**src/rtl/datapath_controller_if.sv**
```systemverilog
// Handshake and control bundle between the instruction sequencer and its fetch side / datapath.
// The fetch side drives s/load/in and the sequencer drives everything else.
interface datapath_controller_if #(
    parameter int WIDTH = 16
);
    logic             s;
    logic             load;
    logic [15:0]      in;
    logic             w;
    logic [2:0]       readnum;
    logic [2:0]       writenum;
    logic             write;
    logic             vsel;
    logic             loada;
    logic             loadb;
    logic             loadc;
    logic             loads;
    logic             asel;
    logic [1:0]       shift;
    logic [1:0]       ALUop;
    logic [WIDTH-1:0] sximm8;
    logic             illegal;
    logic             halted;

    modport master (
        output s, load, in,
        input  w, readnum, writenum, write, vsel, loada, loadb, loadc, loads,
               asel, shift, ALUop, sximm8, illegal, halted
    );

    modport slave (
        input  s, load, in,
        output w, readnum, writenum, write, vsel, loada, loadb, loadc, loads,
               asel, shift, ALUop, sximm8, illegal, halted
    );
endinterface

```
**src/rtl/datapath_controller.sv**
```systemverilog
// Multi-cycle sequencer: latches one instruction, then steps the datapath (MOVI 3, MOV/CMP 5, ALU 6 cycles).
// No backpressure: w=1 only in WAIT; CTRL_ILLEGAL_TRAP_EN makes illegal opcodes halt until reset.
module datapath_controller #(
    parameter int WIDTH = 16
) (
    input  logic                  clk,
    input  logic                  reset,
    datapath_controller_if.slave  bus
);
    typedef enum logic [2:0] {
        S_WAIT, S_DECODE, S_WRITE_IMM, S_GET_A, S_GET_B, S_EXEC,
`ifdef CTRL_ILLEGAL_TRAP_EN
        S_WRITE_REG, S_HALT
`else
        S_WRITE_REG
`endif
    } state_t;

    typedef struct packed {
        logic       w;
        logic [2:0] readnum;
        logic [2:0] writenum;
        logic       write;
        logic       vsel;
        logic       loada;
        logic       loadb;
        logic       loadc;
        logic       loads;
        logic       asel;
        logic [1:0] shift;
        logic [1:0] alu_op;
        logic       illegal;
        logic       halted;
    } ctrl_t;

    state_t      state_q, state_d;
    logic [15:0] ir_q, ir_d;
    ctrl_t       ctrl_q, ctrl_d;

    function automatic logic is_movi(logic [15:0] ir);
        return (ir[15:13] == 3'b110) && (ir[12:11] == 2'b10);
    endfunction

    function automatic logic is_mov(logic [15:0] ir);
        return (ir[15:13] == 3'b110) && (ir[12:11] == 2'b00);
    endfunction

    function automatic logic is_alu(logic [15:0] ir);
        return ir[15:13] == 3'b101;
    endfunction

    // Outputs are a pure function of (state, IR); registering this of the next
    // state gives Moore timing with glitch-free flop outputs.
    function automatic ctrl_t decode(state_t st, logic [15:0] ir);
        ctrl_t c;
        c = '0;
        case (st)
            S_WAIT:      c.w = 1'b1;
            S_DECODE:    c.illegal = !(is_movi(ir) || is_mov(ir) || is_alu(ir));
            S_WRITE_IMM: begin
                c.write    = 1'b1;
                c.writenum = ir[10:8];
                c.vsel     = 1'b1;
            end
            S_GET_A: begin
                c.readnum = ir[10:8];
                c.loada   = 1'b1;
            end
            S_GET_B: begin
                c.readnum = ir[2:0];
                c.loadb   = 1'b1;
                c.shift   = ir[4:3];
            end
            S_EXEC: begin
                c.shift  = ir[4:3];
                c.alu_op = is_alu(ir) ? ir[12:11] : 2'b00;
                c.asel   = !is_alu(ir);
                c.loads  = is_alu(ir);
                c.loadc  = !(is_alu(ir) && ir[12:11] == 2'b01);
            end
            S_WRITE_REG: begin
                c.write    = 1'b1;
                c.writenum = ir[7:5];
            end
`ifdef CTRL_ILLEGAL_TRAP_EN
            S_HALT:      c.halted = 1'b1;
`endif
            default:     c = '0;
        endcase
        return c;
    endfunction

    always_comb begin
        state_d = state_q;
        ir_d    = ir_q;
        case (state_q)
            S_WAIT: begin
                if (bus.load) ir_d = bus.in;
                if (bus.s) state_d = S_DECODE;
            end
            S_DECODE: begin
                if (is_movi(ir_q))     state_d = S_WRITE_IMM;
                else if (is_mov(ir_q)) state_d = S_GET_B;
                else if (is_alu(ir_q)) state_d = S_GET_A;
`ifdef CTRL_ILLEGAL_TRAP_EN
                else                   state_d = S_HALT;
`else
                else                   state_d = S_WAIT;
`endif
            end
            S_WRITE_IMM: state_d = S_WAIT;
            S_GET_A:     state_d = S_GET_B;
            S_GET_B:     state_d = S_EXEC;
            S_EXEC:      state_d = (is_alu(ir_q) && ir_q[12:11] == 2'b01) ? S_WAIT : S_WRITE_REG;
            S_WRITE_REG: state_d = S_WAIT;
`ifdef CTRL_ILLEGAL_TRAP_EN
            S_HALT:      state_d = S_HALT;
`endif
            default:     state_d = S_WAIT;
        endcase
        ctrl_d = decode(state_d, ir_d);
    end

    always_ff @(posedge clk or posedge reset) begin
        if (reset) begin
            state_q <= S_WAIT;
            ir_q    <= '0;
            ctrl_q  <= decode(S_WAIT, 16'h0000);
        end else begin
            state_q <= state_d;
            ir_q    <= ir_d;
            ctrl_q  <= ctrl_d;
        end
    end

    assign bus.w        = ctrl_q.w;
    assign bus.readnum  = ctrl_q.readnum;
    assign bus.writenum = ctrl_q.writenum;
    assign bus.write    = ctrl_q.write;
    assign bus.vsel     = ctrl_q.vsel;
    assign bus.loada    = ctrl_q.loada;
    assign bus.loadb    = ctrl_q.loadb;
    assign bus.loadc    = ctrl_q.loadc;
    assign bus.loads    = ctrl_q.loads;
    assign bus.asel     = ctrl_q.asel;
    assign bus.shift    = ctrl_q.shift;
    assign bus.ALUop    = ctrl_q.alu_op;
    assign bus.illegal  = ctrl_q.illegal;
    assign bus.halted   = ctrl_q.halted;
    assign bus.sximm8   = {{(WIDTH-8){ir_q[7]}}, ir_q[7:0]};
endmodule

```
**src/flat_wrapper.sv**
```systemverilog
// flat-port wrapper written by rule: the top's interface ports become plain ports
module datapath_controller_flat 
#(
    parameter int WIDTH = 16
)
  (clk, reset, bus_s, bus_load, bus_in, bus_w, bus_readnum, bus_writenum, bus_write, bus_vsel, bus_loada, bus_loadb, bus_loadc, bus_loads, bus_asel, bus_shift, bus_ALUop, bus_sximm8, bus_illegal, bus_halted);
  datapath_controller_if #(.WIDTH(WIDTH)) bus_i ();
  input  logic clk;
  input  logic reset;
  input wire logic [$bits(bus_i.s)-1:0] bus_s;
  input wire logic [$bits(bus_i.load)-1:0] bus_load;
  input wire logic [$bits(bus_i.in)-1:0] bus_in;
  output wire logic [$bits(bus_i.w)-1:0] bus_w;
  output wire logic [$bits(bus_i.readnum)-1:0] bus_readnum;
  output wire logic [$bits(bus_i.writenum)-1:0] bus_writenum;
  output wire logic [$bits(bus_i.write)-1:0] bus_write;
  output wire logic [$bits(bus_i.vsel)-1:0] bus_vsel;
  output wire logic [$bits(bus_i.loada)-1:0] bus_loada;
  output wire logic [$bits(bus_i.loadb)-1:0] bus_loadb;
  output wire logic [$bits(bus_i.loadc)-1:0] bus_loadc;
  output wire logic [$bits(bus_i.loads)-1:0] bus_loads;
  output wire logic [$bits(bus_i.asel)-1:0] bus_asel;
  output wire logic [$bits(bus_i.shift)-1:0] bus_shift;
  output wire logic [$bits(bus_i.ALUop)-1:0] bus_ALUop;
  output wire logic [$bits(bus_i.sximm8)-1:0] bus_sximm8;
  output wire logic [$bits(bus_i.illegal)-1:0] bus_illegal;
  output wire logic [$bits(bus_i.halted)-1:0] bus_halted;
  assign bus_i.s = bus_s;
  assign bus_i.load = bus_load;
  assign bus_i.in = bus_in;
  assign bus_w = bus_i.w;
  assign bus_readnum = bus_i.readnum;
  assign bus_writenum = bus_i.writenum;
  assign bus_write = bus_i.write;
  assign bus_vsel = bus_i.vsel;
  assign bus_loada = bus_i.loada;
  assign bus_loadb = bus_i.loadb;
  assign bus_loadc = bus_i.loadc;
  assign bus_loads = bus_i.loads;
  assign bus_asel = bus_i.asel;
  assign bus_shift = bus_i.shift;
  assign bus_ALUop = bus_i.ALUop;
  assign bus_sximm8 = bus_i.sximm8;
  assign bus_illegal = bus_i.illegal;
  assign bus_halted = bus_i.halted;
  datapath_controller #(.WIDTH(WIDTH)) u_core (.clk(clk), .reset(reset), .bus(bus_i));
endmodule
```
**config.mk**
```make
export PLATFORM = ihp-sg13g2
export DESIGN_NAME = datapath_controller_flat
export DESIGN_NICKNAME = d
export VERILOG_FILES = /design/src/rtl/datapath_controller_if.sv /design/src/rtl/datapath_controller.sv /design/src/flat_wrapper.sv
export SDC_FILE = /design/constraint.sdc
export NUM_CORES = 1
export LEC_CHECK = 0
export BUFFER_PORTS_ARGS = -buffer_cell sg13g2_buf_2
export CORE_MARGIN = 24
export CORE_UTILIZATION = 49
export CTS_CLUSTER_DIAMETER = 30
export CTS_CLUSTER_SIZE = 6
export DETAILED_ROUTE_END_ITERATION = 8
export GPL_TIMING_DRIVEN = 1
export PLACE_DENSITY = 0.75
export SETUP_SLACK_MARGIN = 0.05
export SYNTH_ARGS = -nofsm -noshare
export SYNTH_HDL_FRONTEND = slang
export SYNTH_SLANG_ARGS = --single-unit
export TNS_END_PERCENT = 100
```
**constraint.sdc**
```tcl
create_clock -name clk -period 2.1 [get_ports clk]
set_clock_uncertainty 0.2 [all_clocks]
set_input_delay 0.315 -clock clk [delete_from_list [all_inputs] [get_ports clk]]
set_output_delay 0.315 -clock clk [all_outputs]
set_load 0.01 [all_outputs]
```
==> qor.csv, run 1 <==
metric,value,unit
Buffers on Ports,54,
placed cell count,201,
synthesis-to-layout area growth,17.8,%
Syn Inst Count,157,
row cnt,20,
FF-to-FF Start,u_core.state_q[0]$_DFF_PP0_,
synthesized flop and latch total,38,
clock net sink count,38,
WL/cell,28.2,µm
LEAKAGE,0.171,µW
Metal4 usage,0,%
pre-CTS WS,0.614,ns
Final Hold Vio Count,0,
vias in the first global route,1291,
crit-path max cell delay,0.24,ns
Final Slew Violations,0,
GP Congestion,0.532,
Die Height,127,µm
worst skew pair latency,0.22,ns
critical path arrival,1.40,ns
slowest CP cell,dfrbpq_1,
placed cell area,0.00345,mm²
most frequently used flop master after synthesis,dfrbpq_1,
Netlist cell types,29,
# hold bufs at CTS,0,
max cap viols,0,
diodes inserted,0,
io pins,56,
WL final,5980,µm
unrepaired setup endpoints after global routing,false,
CTS root buf,buf_4,
Worst setup SP type,flop,
WHS,0.0829,ns
Metal3 Usage GRT,7.10,%
Final Critical Period,1.52,ns
syn nets,177,
initial antenna violation count,0,
DRC viols,0,
Metal2 Use GR,15.2,%
global-route wire length before repair,9030,µm
vias per cell,6.08,
DIE AREA,0.0161,mm²
Clock Pin Slew Worst Setup and Hold Paths,0.04,ns
"Design Area, Final",0.00359,mm²
cts bufs inserted,9,
"Cell Area, Synth",0.00304,mm²
total grt overflow,0,
Synth area leader,dfrbpq_1,
fillers,304,
"Data required, critical path",1.98,ns
core area,0.00595,mm²
Tapcell Cnt,0,
Setup CP Type,reg2reg,
top-area cell type share of the netlist area,61.1,%
top post-synthesis cells by area,"dfrbpq_1, mux2_1, buf_1",
VDD IR max,0.00511,V
Layout Cells excl Fill,212,
via count,1289,
CP Cell Sequence,"or3_1, nor2_2, buf_1, o21ai_1, nor4_2",
final setup TNS,0,ns
final period utilization,72.6,%
flop2flop setup slack,0.58,ns
Critical Path End Type,flop,
maximum number of pins on one net before global-route repair,9,
initial core utilization,51.2,%
syn avg cell area,19.4,µm²
status,"complete, no violations",
# Post-CTS Setup Buffers,0,
Hold Crit Class,in2reg,
crit path from,u_core.state_q[0]$_DFF_PP0_,
Total Routing Usage GR,5.33,%
post-synthesis sequential area ratio,61.1,%
Critical Path Sink,u_core.bus.illegal$_DFF_PP0_,
# nets final,232,
reg2reg path depth,5,
Initial DRT Pass Iterations,4,
die width,127,µm
CTS H-tree lvls,3,
gr busiest metal,Metal2,
highest clock rate,656,MHz
post-CTS sizing,0,
max-fanout violation count,0,
Post-synth top cells,"dfrbpq_1, buf_1, inv_1, nand2_1",
DR iter-0 viols,83,
worst slew pin tran,0.425,ns
fraction of layout cells with a size suffix above 1,34.0,%
pwr dens,666,mW/mm²
Crit Path Max Fanout,8,
warning count from the yosys run,1,
Setup WS post-layout,0.575,ns
Slew Limit Headroom,83.1,%
"count leader, synth",dfrbpq_1,
"antenna viol nets, final",0,
CTS tree,built,
final HPWL from detailed placement,4850,µm
final setup fails,0,
clk buf depth,2,
FF-to-FF End,u_core.bus.illegal$_DFF_PP0_,
-- critical path, delay by kind of cell (launching register included) --
kind                   cells  cell delay, ns
AOI/OAI and AO/OA          1            0.17
DFF                        1            0.24
buffers and inverters      1            0.23
and+or+nand+nor            3            0.53
-- through the flow --
step / total power (µW) / util (%)
2_1_floorplan: 1860 / -
6_report: 2390 / 60.3
4_1_cts: 2410 / 60.3
3_5_place_dp: 2100 / 57.9
5_1_grt: 2520 / 60.3
3_3_place_gp: 2070 / 57.9
-- per-layer routing --
| metal | wire length [µm] | up-vias |
|---|---|---|
| Metal1 | - | 663 |
| Metal4 | 72 | 0 |
| Metal3 | 2290 | 24 |
| Metal5 | 0 | - |
| Metal2 | 3620 | 602 |
-- registers in the layout (all words and copies together), names as in the netlist --
signal / count
u_core.ir_q: 16
u_core.bus.readnum: 3
u_core.bus.writenum: 3
u_core.state_q: 3
u_core.bus.ALUop: 2
u_core.bus.shift: 2
u_core.bus.asel: 1
u_core.bus.illegal: 1
u_core.bus.loada: 1
u_core.bus.loadb: 1
u_core.bus.loadc: 1
u_core.bus.loads: 1
u_core.bus.vsel: 1
u_core.bus.w: 1
u_core.bus.write: 1
-- worst min path at each step --
stage	cells past startpoint	to	from
finish	3	u_core.ir_q[7]$_DFF_PP0_	bus_in[7]
global route	3	u_core.bus.illegal$_DFF_PP0_	bus_s
CTS	3	u_core.ir_q[7]$_DFF_PP0_	bus_in[7]
detailed placement	2	u_core.ir_q[4]$_DFF_PP0_	u_core.ir_q[4]$_DFF_PP0_
global placement	2	u_core.ir_q[4]$_DFF_PP0_	u_core.ir_q[4]$_DFF_PP0_
floorplan	2	u_core.bus.readnum[0]$_DFF_PP0_	u_core.ir_q[8]$_DFF_PP0_
-- layout by cell type (no fill, tap or decap), types with 3 or more instances in the layout --
cell type  synthesis  routed
nor4_2             3       3
a21o_1             4       4
a21oi_1            3       3
nand3_1            5       5
mux2_1             8       8
buf_1             19      10
nand2_1           13      13
inv_1             13      15
nor2_1             6       6
buf_4              0       9
nor2b_1            3       3
a221oi_1           3       3
dfrbpq_1          38      38
o21ai_1            8       8
nand3b_1           3       3
a22oi_1            3       3
and3_1             4       4
and2_1             3       3
nand4_1            5       5
buf_2              1      55
-- cells by family after synthesis --
group	Yosys count	synth area share [%]
and+or+nand+nor	53	17.5
other	1	0.238
AOI/OAI and AO/OA	23	8.40
muxes	8	4.77
buffers and inverters	34	7.93
DFF	38	61.1
-- power breakdown --
| part | internal [µW] | switching (µW) | total (µW) |
|---|---|---|---|
| Combinational | 291 | 366 | 657 |
| Sequential | 1320 | 104 | 1430 |
| Clock | 159 | 147 | 306 |
| Total | 1770 | 617 | 2390 |
-- layout make-up --
cell class                      instances  area, µm²  area share, %
Inverter                               13       70.8           1.97
Clock inverter                          2       10.9          0.303
Clock buffer                            9        131           3.64
Sequential cell                        38       1860           51.9
Tie cell                                1       7.26          0.202
Timing Repair Buffer                   65        572           15.9
Multi-Input combinational cell         84        934           26.0
No activity file was read; power rests on OpenSTA's default activity.
==> inputs of run 2 (changes only) <==
- CORE_UTILIZATION: 49 -> 46
- PLACE_DENSITY: 0.75 -> 0.74
- clock period: 2.1 -> 1.3 ns (I/O delays scaled with it)
==> run 2 against run 1 <==
Critical path depth is the same. Setup slack lost 0.48 ns. Sequential cell count unchanged. Register-to-register slack worse by 0.48 ns. Cell area up 9.0%. Total power up 70%. Critical path type unchanged. Largest cell class unchanged. Largest power group unchanged. Hold slack got worse by 0.066 ns. Count of clock-buffer cells in the layout unchanged.
==> qor.csv, run 2 (same netlist as run 1, synthesis figures left out) <==
metric,value,unit,change
status,"complete, no violations",,
"antenna viol nets, final",0,,unchanged
total grt overflow,0,,unchanged
Hold Crit Class,in2reg,,
CTS tree,built,,
critical path arrival,1.10,ns,-0.30 ns
Worst setup SP type,flop,,
final HPWL from detailed placement,5070,µm,+4.5%
final setup fails,0,,unchanged
Die Height,129,µm,+2.0%
maximum number of pins on one net before global-route repair,9,,unchanged
unrepaired setup endpoints after global routing,true,,
via count,1373,,+6.5%
initial core utilization,49.6,%,-1.5 points
Clock Pin Slew Worst Setup and Hold Paths,0.04,ns,about the same
DIE AREA,0.0167,mm²,+4.0%
diodes inserted,0,,unchanged
Slew Limit Headroom,89.7,%,+6.6 points
Clock Power Share,12.8,%,about the same
synthesis-to-layout area growth,28.4,%,
vias in the first global route,1416,,+9.7%
worst slew pin tran,0.258,ns,-0.166 ns
"commonest non-fill, non-tap cell in the layout",buf_2,,
cts bufs inserted,9,,unchanged
max cap viols,0,,unchanged
CTS root buf,buf_4,,
"Data required, critical path",1.19,ns,-0.79 ns
core area,0.00613,mm²,+3.0%
initial antenna violation count,0,,unchanged
worst skew pair latency,0.22,ns,about the same
clk buf depth,2,,unchanged
WL final,6770,µm,+13%
vias per cell,5.84,,-3.9%
Initial DRT Pass Iterations,4,,unchanged
final setup TNS,0,ns,unchanged
combinational share of power,30.7,%,+3.2 points
Crit Path Max Fanout,4,,-4
WL/cell,28.8,µm,+2.2%
Final Hold Vio Count,0,,unchanged
Buffers on Ports,54,,unchanged
LEAKAGE,0.169,µW,-1.0%
DRC viols,0,,unchanged
Tapcell Cnt,0,,unchanged
VDD IR max,0.00909,V,+78%
number of flip-flops in the largest register,16,,unchanged
row cnt,20,,unchanged
Setup CP Type,reg2reg,,
Sw Pwr,1080,µW,+76%
clock net sink count,38,,unchanged
max-fanout violation count,0,,unchanged
"commonest cells after routing, fill and taps aside","buf_2, dfrbpq_1, buf_1",,
Critical Path End Type,flop,,
fraction of layout cells with a size suffix above 1,32.8,%,-1.2 points
global-route wire length before repair,9830,µm,+8.9%
Reg power frac,56.5,%,-3.2 points
io pins,56,,unchanged
Final Critical Period,1.21,ns,-0.317 ns
GP Congestion,0.504,,-5.2%
DR iter-0 viols,122,,+47%
Reg with most FFs,u_core.ir_q,,
Total Routing Usage GR,5.71,%,+0.38 points
final period utilization,92.9,%,+20 points
Switching Share,26.7,%,+0.85 points
highest clock rate,828,MHz,+26%
Final Slew Violations,0,,unchanged
CTS H-tree lvls,3,,unchanged
# nets final,255,,+9.9%
die width,129,µm,+2.0%
pwr dens,1040,mW/mm²,+56%
Pint,2980,µW,+68%
total power,4060,µW,+70%
## run 2: what timing repair did
| action | CTS | global route |
|---|---|---|
| setup endpoints to repair | 3 | 6 |
| resized for setup | 1 | 5 |
| hold buffers | 13 | 0 |
| cloned | 0 | 0 |
| pin swaps | 0 | 4 |
| endpoints found under the hold margin | 15 | 0 |
| setup buffers | 0 | 3 |
## run 2: power by group through the flow
stage	logic [µW]	registers, µW	clock network (µW)
5_1_grt	1360	2320	577
6_report	1250	2290	520
3_5_place_dp	1140	2310	0
2_1_floorplan	697	2300	0
3_3_place_gp	1110	2290	0
4_1_cts	1180	2290	529
## run 2: worst paths after layout
kind                                                start                               end  slack [ns]  cells past startpoint
worst min-delay path                           bus_in[11]         u_core.ir_q[11]$_DFF_PP0_        0.02                      2
worst max register to register  u_core.ir_q[14]$_DFF_PP0_   u_core.bus.readnum[1]$_DFF_PP0_        0.09                      5
min in group asynchronous                           reset  u_core.bus.writenum[1]$_DFF_PP0_        0.06                      2
worst min register to register   u_core.ir_q[4]$_DFF_PP0_          u_core.ir_q[4]$_DFF_PP0_        0.11                      2
worst max-delay path            u_core.ir_q[14]$_DFF_PP0_   u_core.bus.readnum[1]$_DFF_PP0_        0.09                      5
max in group asynchronous                           reset       u_core.state_q[1]$_DFF_PP0_        0.51                      3
## run 2: through the flow
step	util [%]	worst slack, ns	std cells	hold slack (ns)	cell area [µm²]
after floorplan	-	0.114	157	0.0745	3050
after global placement	57.3	0.0913	208	0.0932	3510
after detailed placement	57.3	0.0630	208	0.0977	3510
after CTS	63.1	0.0503	232	0.00704	3870
after global routing	63.8	0.0431	235	0.00617	3910
final	63.8	0.0918	235	0.0168	3910
## run 2: cell type report
| class | count | area, µm² |
|---|---|---|
| timing repair buffer | 88 | 889 |
| multi-input combinational | 84 | 934 |
| inverter | 13 | 72.6 |
| tie | 1 | 7.26 |
| fill | 293 | 2220 |
| clock inverter | 2 | 10.9 |
| clock buffer | 9 | 131 |
| sequential | 38 | 1870 |
## run 2: critical path, cell delays in order, from the launching register on
cell	delay [ns]
dfrbpq_1	0.20
inv_1	0.06
nor4_2	0.19
a22oi_1	0.19
buf_1	0.13
o21ai_1	0.10
## run 2: metal layers
layer	GRT usage, %	vias to the layer above	routed length (µm)
Metal1	-	707	-
Metal3	8.12	30	2620
Metal2	15.6	636	4020
Metal5	0	-	0
Metal4	0	0	131
==> inputs of run 3 (changes only) <==
- PLACE_DENSITY: 0.74 -> 0.8
==> run 3 against run 2 <==
Global-route usage decreased by 0.34 points. Final cell count shrank 0.43%. Clock power is 2% lower. Cell area down 0.14%. Count of clock-buffer cells in the layout stayed put. Core utilization down 0.089 points. Setup slack gained 0.0058 ns. Non-clock buffer count decreased by 1. Hold slack lost 0.0099 ns. First-iteration DRC count up 6.6%. Largest power group unchanged. Die area unchanged.
==> qor.csv, run 3 (same netlist as run 1, synthesis figures left out) <==
metric,value,unit,change
status,"complete, no violations",,
diodes inserted,0,,unchanged
Metal2 Routed Length,3840,µm,-4.5%
CTS tree,built,,
pwr dens,1030,mW/mm²,-1.3%
Slew Limit Headroom,91.0,%,+1.3 points
Setup CP Type,reg2reg,,
"commonest non-fill, non-tap cell in the layout",buf_2,,
CP Cell Sequence,"or3_1, nor2_2, buf_1, mux2_1, a21o_1",,
# nets final,254,,-0.39%
Critical Path End Type,flop,,
worst slew pin tran,0.226,ns,-0.0321 ns
Worst setup SP type,flop,,
DRC viols,0,,unchanged
die width,129,µm,unchanged
GP Congestion,0.502,,-0.48%
synthesis-to-layout area growth,28.2,%,
Final Hold Vio Count,0,,unchanged
final setup TNS,0,ns,unchanged
max cap viols,0,,unchanged
"Data required, critical path",1.20,ns,about the same
CTS H-tree lvls,3,,unchanged
"commonest cells after routing, fill and taps aside","buf_2, dfrbpq_1, inv_1",,
row cnt,20,,unchanged
Hold Crit Class,in2reg,,
fraction of layout cells with a size suffix above 1,34.6,%,+1.8 points
unrepaired setup endpoints after global routing,true,,
maximum number of pins on one net before global-route repair,9,,unchanged
Final Slew Violations,0,,unchanged
placed cell area,0.00350,mm²,-0.46%
initial core utilization,49.6,%,unchanged
clk buf depth,2,,unchanged
final HPWL from detailed placement,4850,µm,-4.4%
max-fanout violation count,0,,unchanged
number of flip-flops in the largest register,16,,unchanged
LEAKAGE,0.168,µW,-0.40%
core area,0.00613,mm²,unchanged
cts bufs inserted,9,,unchanged
Total Routing Usage GR,5.37,%,-0.34 points
initial antenna violation count,0,,unchanged
WL Metal3,2370,µm,-9.7%
Final Critical Period,1.20,ns,-0.00582 ns
global-route wire length before repair,9350,µm,-4.9%
Tapcell Cnt,0,,unchanged
vias per cell,5.78,,-1.0%
vias in the first global route,1399,,-1.2%
DIE AREA,0.0167,mm²,unchanged
total grt overflow,0,,unchanged
final period utilization,92.5,%,-0.45 points
fillers,301,,+2.7%
WL final,6370,µm,-6.0%
DR WL Metal4,152,µm,+16%
Die Height,129,µm,unchanged
"antenna viol nets, final",0,,unchanged
Initial DRT Pass Iterations,4,,unchanged
Finished Core Util,63.7,%,-0.089 points
crit-path max cell delay,0.21,ns,about the same
Reg with most FFs,u_core.ir_q,,
VDD IR max,0.00803,V,-12%
clock net sink count,38,,unchanged
via count,1353,,-1.5%
Clock Pin Slew Worst Setup and Hold Paths,0.04,ns,about the same
"Design Area, Final",0.00390,mm²,-0.14%
critical path arrival,1.11,ns,about the same
CTS root buf,buf_4,,
DR iter-0 viols,130,,+6.6%
WL/cell,27.2,µm,-5.6%
worst skew pair latency,0.22,ns,about the same
WHS,0.00686,ns,-0.00994 ns
highest clock rate,832,MHz,+0.48%
Crit Path Max Fanout,4,,unchanged
io pins,56,,unchanged
slowest CP cell,dfrbpq_1,,
Buffers on Ports,54,,unchanged
final setup fails,0,,unchanged
run 3: critical path, delay by kind of cell, from the launching register on:
kind | cells | cell delay, ns
buf+inv | 1 | 0.12
flops | 1 | 0.21
mux | 1 | 0.18
compound gates | 1 | 0.12
simple gates | 2 | 0.25
run 3: where the power goes:
group	switching, µW	internal [µW]
logic	644	561
clock network	250	258
registers	154	2140
total	1050	2960
run 3: path summary, 6_finish.rpt:
check	from	end	slack, ns	depth (start not counted)
max	u_core.state_q[0]$_DFF_PP0_	u_core.bus.writenum[2]$_DFF_PP0_	0.1	5
min	bus_in[11]	u_core.ir_q[11]$_DFF_PP0_	0.007	2
max reg2reg	u_core.state_q[0]$_DFF_PP0_	u_core.bus.writenum[2]$_DFF_PP0_	0.1	5
min reg2reg	u_core.ir_q[3]$_DFF_PP0_	u_core.ir_q[3]$_DFF_PP0_	0.11	2
max in group asynchronous	reset	u_core.bus.asel$_DFF_PP0_	0.54	4
min in group asynchronous	reset	u_core.ir_q[5]$_DFF_PP0_	0.04	2
run 3: cell type report:
class,count,area [µm²],share of cell area [%]
clock buffer,9,131,3.35
clock inverter,2,10.9,0.279
inverter,13,72.6,1.86
multi-input combinational,84,940,24.1
sequential,38,1860,47.7
tie,1,7.26,0.186
timing repair buffer,87,880,22.5
run 3: metal layers:
layer	part of all wire, %	track usage [%]	up-vias
Metal1	-	-	705
Metal3	37	7.22	41
Metal4	2.4	0	6
Metal5	0.11	0	-
Metal2	60	15.2	601
run 3: timing repair:
item,4_1_cts,5_1_grt
gates resized for setup,0,5
pin swaps,1,2
setup buffers,2,1
hold endpoints to repair,14,1
hold buffers,12,1
setup endpoints to repair,5,10
run 3: stage by stage:
stage                     total power [µW]  setup WS [ns]  std cells
after floorplan                       3000          0.114        157
after global placement                3400         0.0136        207
after detailed placement              3430        -0.0274        207
after CTS                             3970         0.0594        232
after global routing                  4220         0.0331        234
final                                 4000         0.0977        234
